===== config.mk =====
export PLATFORM = ihp-sg13g2
export DESIGN_NAME = fetch_unit_flat
export DESIGN_NICKNAME = d
export VERILOG_FILES = /design/src/rtl/fetch_unit_if.sv /design/src/rtl/fetch_unit.sv /design/src/flat_wrapper.sv
export SDC_FILE = /design/constraint.sdc
export NUM_CORES = 1
export LEC_CHECK = 0
export BUFFER_PORTS_ARGS = -buffer_cell sg13g2_buf_2
export CAP_MARGIN = 20
export CORE_MARGIN = 22
export CORE_UTILIZATION = 47
export DETAILED_ROUTE_END_ITERATION = 6
export HOLD_SLACK_MARGIN = 0.06
export PLACE_DENSITY = 0.76
export SLEW_MARGIN = 10
export SYNTH_ARGS = -nofsm -noshare
export SYNTH_HDL_FRONTEND = slang
export SYNTH_SLANG_ARGS = --single-unit

===== constraint.sdc =====
create_clock -name clk -period 1.09 [get_ports clk]
set_input_delay 0.109 -clock clk [delete_from_list [all_inputs] [get_ports clk]]
set_output_delay 0.109 -clock clk [all_outputs]
set_load 0.005 [all_outputs]

===== src/rtl/fetch_unit_if.sv =====
// Fetch-stage bus: instruction-memory handshake, decode handoff and status.
// master = fetch_unit side, slave = memory/core side.
interface fetch_unit_if;
  logic [31:0] npc;
  logic [31:0] pc;
  logic        imem_req;
  logic [31:0] imem_addr;
  logic        imem_ack;
  logic [31:0] imem_rdata;
  logic [31:0] instr;
  logic        instr_valid;
  logic        instr_ready;
  logic        fault;
  logic [1:0]  fault_code;
  logic [31:0] retired;

  modport master (
    input  npc, imem_ack, imem_rdata, instr_ready,
    output pc, imem_req, imem_addr, instr, instr_valid, fault, fault_code, retired
  );

  modport slave (
    output npc, imem_ack, imem_rdata, instr_ready,
    input  pc, imem_req, imem_addr, instr, instr_valid, fault, fault_code, retired
  );
endinterface


===== src/rtl/fetch_unit.sv =====
// Instruction-fetch stage: owns the PC, fetches one word per instruction over req/ack,
// holds it for decode, and traps misaligned next-PC targets and memory timeouts.
module fetch_unit #(
  parameter logic [31:0] RESET_PC = 32'h0000_0000,
  parameter int unsigned TIMEOUT  = 16
) (
  input  logic         clk,
  input  logic         rst,
  fetch_unit_if.master bus
);

  typedef enum logic [1:0] {StFetch, StHold, StFault} state_e;

  // Last legal wait-counter value before a missing ack becomes a fault.
  localparam logic [15:0] WaitLast = 16'(TIMEOUT - 1);

  state_e      state_q;
  logic [31:0] pc_q;
  logic [31:0] instr_q;
  logic [31:0] retired_q;
  logic [1:0]  fault_code_q;
  logic [15:0] wait_q;

  always_ff @(posedge clk) begin
    if (rst) begin
      state_q      <= StFetch;
      pc_q         <= RESET_PC;
      instr_q      <= 32'h0;
      retired_q    <= 32'h0;
      fault_code_q <= 2'b00;
      wait_q       <= 16'h0;
    end else begin
      unique case (state_q)
        StFetch: begin
          // An ack on the final wait cycle still wins over the timeout.
          if (bus.imem_ack) begin
            instr_q <= bus.imem_rdata;
            wait_q  <= 16'h0;
            state_q <= StHold;
          end else if (wait_q == WaitLast) begin
            fault_code_q <= 2'b10;
            state_q      <= StFault;
          end else begin
            wait_q <= wait_q + 16'h1;
          end
        end
        StHold: begin
          if (bus.instr_ready) begin
            if (bus.npc[1:0] == 2'b00) begin
              pc_q      <= bus.npc;
              retired_q <= retired_q + 32'h1;
              state_q   <= StFetch;
            end else begin
              fault_code_q <= 2'b01;
              state_q      <= StFault;
            end
          end
        end
        StFault: state_q <= StFault;
        default: state_q <= StFault;
      endcase
    end
  end

  assign bus.pc          = pc_q;
  assign bus.imem_addr   = pc_q;
  assign bus.imem_req    = (state_q == StFetch);
  assign bus.instr       = instr_q;
  assign bus.instr_valid = (state_q == StHold);
  assign bus.fault       = (state_q == StFault);
  assign bus.fault_code  = fault_code_q;
  assign bus.retired     = retired_q;

endmodule


===== src/flat_wrapper.sv =====
// flat-port wrapper written by rule: the top's interface ports become plain ports
module fetch_unit_flat 
#(
  parameter logic [31:0] RESET_PC = 32'h0000_0000,
  parameter int unsigned TIMEOUT  = 16
)
  (clk, rst, bus_npc, bus_imem_ack, bus_imem_rdata, bus_instr_ready, bus_pc, bus_imem_req, bus_imem_addr, bus_instr, bus_instr_valid, bus_fault, bus_fault_code, bus_retired);
  fetch_unit_if bus_i ();
  input  logic clk;
  input  logic rst;
  input wire logic [$bits(bus_i.npc)-1:0] bus_npc;
  input wire logic [$bits(bus_i.imem_ack)-1:0] bus_imem_ack;
  input wire logic [$bits(bus_i.imem_rdata)-1:0] bus_imem_rdata;
  input wire logic [$bits(bus_i.instr_ready)-1:0] bus_instr_ready;
  output wire logic [$bits(bus_i.pc)-1:0] bus_pc;
  output wire logic [$bits(bus_i.imem_req)-1:0] bus_imem_req;
  output wire logic [$bits(bus_i.imem_addr)-1:0] bus_imem_addr;
  output wire logic [$bits(bus_i.instr)-1:0] bus_instr;
  output wire logic [$bits(bus_i.instr_valid)-1:0] bus_instr_valid;
  output wire logic [$bits(bus_i.fault)-1:0] bus_fault;
  output wire logic [$bits(bus_i.fault_code)-1:0] bus_fault_code;
  output wire logic [$bits(bus_i.retired)-1:0] bus_retired;
  assign bus_i.npc = bus_npc;
  assign bus_i.imem_ack = bus_imem_ack;
  assign bus_i.imem_rdata = bus_imem_rdata;
  assign bus_i.instr_ready = bus_instr_ready;
  assign bus_pc = bus_i.pc;
  assign bus_imem_req = bus_i.imem_req;
  assign bus_imem_addr = bus_i.imem_addr;
  assign bus_instr = bus_i.instr;
  assign bus_instr_valid = bus_i.instr_valid;
  assign bus_fault = bus_i.fault;
  assign bus_fault_code = bus_i.fault_code;
  assign bus_retired = bus_i.retired;
  fetch_unit #(.RESET_PC(RESET_PC), .TIMEOUT(TIMEOUT)) u_core (.clk(clk), .rst(rst), .bus(bus_i));
endmodule

==> flow_metrics.env <==
export IMPL_first_iter_violations=577
export IMPL_placed_cells=978
export IMPL_place_worst_setup_slack_ns=-0.0999
export IMPL_yosysWarnings=1
export IMPL_num_fill_cells=690
export IMPL_via_per_inst=5.59
export IMPL_max_cap_violations=0
export IMPL_ys_seq_area_share_pct=56.9
export IMPL_insertedDiodeCount=0
export IMPL_nWellTaps=0
export IMPL_synth_seq_cells=116
export IMPL_cp_arrival_ns=1.46
export IMPL_pwr_share_seq_pct=45.5
export IMPL_hold_end="u_core.bus.retired[21]"
export IMPL_grt_overflow=0
export IMPL_synth_cell_type_count=32
export IMPL_num_vias=6321
export IMPL_power_frac_comb_pct=6.5
export IMPL_clockBufferDepth=3
export IMPL_grt_pass1_vias=5985
export IMPL_stdcell_count=1130
export IMPL_ys_flop_type="dfrbpq_1"
export IMPL_r2r_end="u_core.bus.imem_addr[20]"
export IMPL_start_util_pct=47.8
export IMPL_root_buffer="buf_8"
export IMPL_fp_dieW_um=190
export IMPL_violations="fanout limit, setup timing"
export IMPL_cp_common_cell="buf_8"
export IMPL_path_buf_inv=6
export IMPL_crit_path_cell_trace="nand2b_2, buf_1, inv_2, buf_2, nand3_1, buf_8, buf_8, buf_16, nand2_2, a21oi_1"
export IMPL_finalSetupViolCount=56
export IMPL_ir_drop_mv=11.7
export IMPL_drv_fanout=1
export IMPL_firstDrtPassIters=5
export IMPL_fp_dieH_um=190
export IMPL_globalplace_congestion=0.638
export IMPL_num_rows=38
export IMPL_numCtsBuffers=49
export IMPL_track_usage_pct=10.7
export IMPL_fin_crit_sh_pct=112
export IMPL_hp_class="in2reg"
export IMPL_switching_share_pct=18.2
export IMPL_avgSynthCellArea_sq_um=16.6
export IMPL_hp_start="rst"
export IMPL_numClockSinks=116
export IMPL_antenna_found_initial=0
export IMPL_outcome="finished, violations left"
export IMPL_synth_most_common_cell="nand2_1"
export IMPL_ant_nets=0
export IMPL_place_area_sq_um=13200
export IMPL_nNetsFinal=1188
export IMPL_netlist_area_sq_um=9990
export IMPL_crit_family="buffers and inverters"
export IMPL_end_kind="flip-flop"
export IMPL_clk_latency_ns=0.37
export IMPL_max_freq_ghz=0.816
export IMPL_detail_route_wl_per_cell_um=30.3
export IMPL_power_mw=13.1
export IMPL_multi_input_area_sq_um=4160
export IMPL_r2r_worst_path_cells=10
export IMPL_finalHoldViolCount=0
export IMPL_coreArea_sq_um=20900
export IMPL_p_int_mw=10.7
export IMPL_power_switching_mw=2.38
export IMPL_drive_above_1_share_pct=38.0
export IMPL_synth_area_leaders="dfrbpq_1 57%, nand2_1 10%, a21oi_1 6.6%"
export IMPL_stdcell_area_sq_um=17000
export IMPL_synth_top_cell_area_share_pct=56.9
export IMPL_slew_headroom_pct=90.9
export IMPL_rsz0062_at_grt="true"
export IMPL_power_density_nw_per_um2=769
export IMPL_reg2reg_from="u_core.state_q[1]"
export IMPL_crit_fanout=7
export IMPL_tritoncts="built"
export IMPL_fin_tns_setup_ns=-2.46
export IMPL_fin_crit_ns=1.23
export IMPL_drc=0
export IMPL_p_leak_nw=424
export IMPL_worst_pin_slew_ns=0.229
export IMPL_start_kind="flip-flop"
export IMPL_syn_to_final_growth_pct=70.4
export IMPL_io_buffers=200
export IMPL_ys_top_cells_by_count="139 x nand2_1, 116 x dfrbpq_1, 73 x a21oi_1"
export IMPL_die_area_sq_um=36000
export IMPL_critPathRequiredTime_ns=1.32
export IMPL_io_pins=201
export IMPL_wl_mm=34.2
export IMPL_path_depth=10
export IMPL_slowest_delay_ns=0.17
export IMPL_grt_max_degree=17
export IMPL_grt_pass1_wl_mm=43.3
export IMPL_p_clk_share_pct=48.0
export IMPL_clk_pin_slew_ns=0.03
export IMPL_synthCells=603
export IMPL_fin_skew_ns=0.0111
export IMPL_cp_slowest_cell="dfrbpq_1"
export IMPL_r2r_slack_ns=-0.14
export IMPL_crit_type="reg2reg"
export IMPL_slew_violations=0
export IMPL_worst_slack_ns=-0.136
export IMPL_hold_depth=3
export IMPL_htreeDepth=5
export IMPL_dp_hpwl_mm=19.2
export IMPL_synth_largest_area_cell="dfrbpq_1"
export IMPL_regArea_sq_um=5710
-- sequential cells by signal (all words and copies together) (netlist names) --
name,cells
u_core.bus.retired,32
u_core.bus.imem_addr,32
u_core.bus.fault_code,2
u_core.state_q,2
u_core.wait_q,16
u_core.bus.instr,32
-- layer usage --
| layer | vias to the layer above | track usage [%] | wire length [um] |
|---|---|---|---|
| Metal1 | 2995 | - | - |
| Metal2 | 2996 | 27.8 | 17900 |
| Metal3 | 324 | 15.7 | 13600 |
| Metal4 | 6 | 0.859 | 2680 |
| Metal5 | - | 0 | 24 |
-- layout make-up --
cell class	count	area share [%]
multi-input combinational	405	24.5
timing repair buffer	421	27.5
clock inverter	12	0.384
sequential	116	33.5
tie	116	4.94
inverter	11	0.362
clock buffer	49	8.83
-- through the flow --
stage / utilization (%) / hold WS, ns
after global placement: 63.3 / 0.279
after global routing: 81.5 / 0.0817
after floorplan: - / 0.215
final: 81.5 / 0.0887
after CTS: 76.4 / 0.0770
after detailed placement: 63.3 / 0.280
-- placed cells by master, fill, tap and decap left out, types with 6 or more instances in the layout --
| cell | Yosys | layout |
|---|---|---|
| buf_2 | 9 | 228 |
| tiehi | 1 | 116 |
| dfrbpq_1 | 116 | 102 |
| buf_1 | 59 | 94 |
| nand2_1 | 139 | 91 |
| dlygate4sd3_1 | 0 | 63 |
| buf_8 | 0 | 51 |
| nand2_2 | 0 | 48 |
| nor2_1 | 50 | 46 |
| a21oi_1 | 73 | 45 |
| a21oi_2 | 1 | 29 |
| buf_16 | 0 | 23 |
| xor2_1 | 22 | 22 |
| inv_1 | 10 | 22 |
| nand4_1 | 21 | 21 |
| nand3_1 | 19 | 19 |
| xnor2_1 | 14 | 14 |
| dfrbpq_2 | 0 | 14 |
| buf_4 | 2 | 11 |
| nor4_2 | 2 | 9 |
| o21ai_1 | 9 | 9 |
| nor3_2 | 2 | 8 |
| or3_1 | 8 | 8 |
| and2_1 | 7 | 7 |
| nor3_1 | 12 | 6 |
-- how the worst max path moves through the flow --
stage,from,slack [ns],endpoint
3_5_place_dp,u_core.bus.retired[10],-0.1,u_core.bus.retired[31]
4_1_cts,u_core.bus.retired[11],-0.08,u_core.bus.retired[26]
3_3_place_gp,u_core.bus.retired[10],-0.10,u_core.bus.retired[31]
5_1_grt,u_core.state_q[1],-0.22,u_core.bus.imem_addr[20]
6_report,u_core.state_q[1],-0.14,u_core.bus.imem_addr[20]
2_1_floorplan,u_core.bus.retired[10],-0.07,u_core.bus.retired[27]
-- cell families (layout without fill, tap and decap cells) --
family                    Yosys count  count (layout)  synth area share (%)
buffers and inverters              81             493                  6.01
other                               1             116                0.0726
DFF                               116             116                  56.9
xor gates and xnor gates           36              36                  5.23
AOI/OAI and AO/OA                  86              86                  8.01
and+or+nand+nor                   283             283                  23.8
-- tightest hold or removal path: cells and delay by family --
| family | cells | cell delay (ns) |
|---|---|---|
| buffers and inverters | 2 | 0.26 |
| and+or+nand+nor | 1 | 0.04 |
-- power by group through the flow --
stage / clock network [mW] / logic [mW] / registers, mW
floorplan: 0 / 0.246 / 5.99
global placement: 0 / 0.549 / 5.99
detailed placement: 0 / 0.559 / 5.99
CTS: 6.13 / 0.713 / 5.95
global route: 6.48 / 0.913 / 5.96
finish: 6.28 / 0.852 / 5.96
-- repair_timing --
item                                   4_1_cts  5_1_grt
pin swaps                                   17       44
gates resized for setup                     15      150
hold buffers                                63        0
setup endpoints to repair                   42       98
endpoints found under the hold margin       66        0
setup buffers                                7       23
Power figures use the tool's default switching activity.
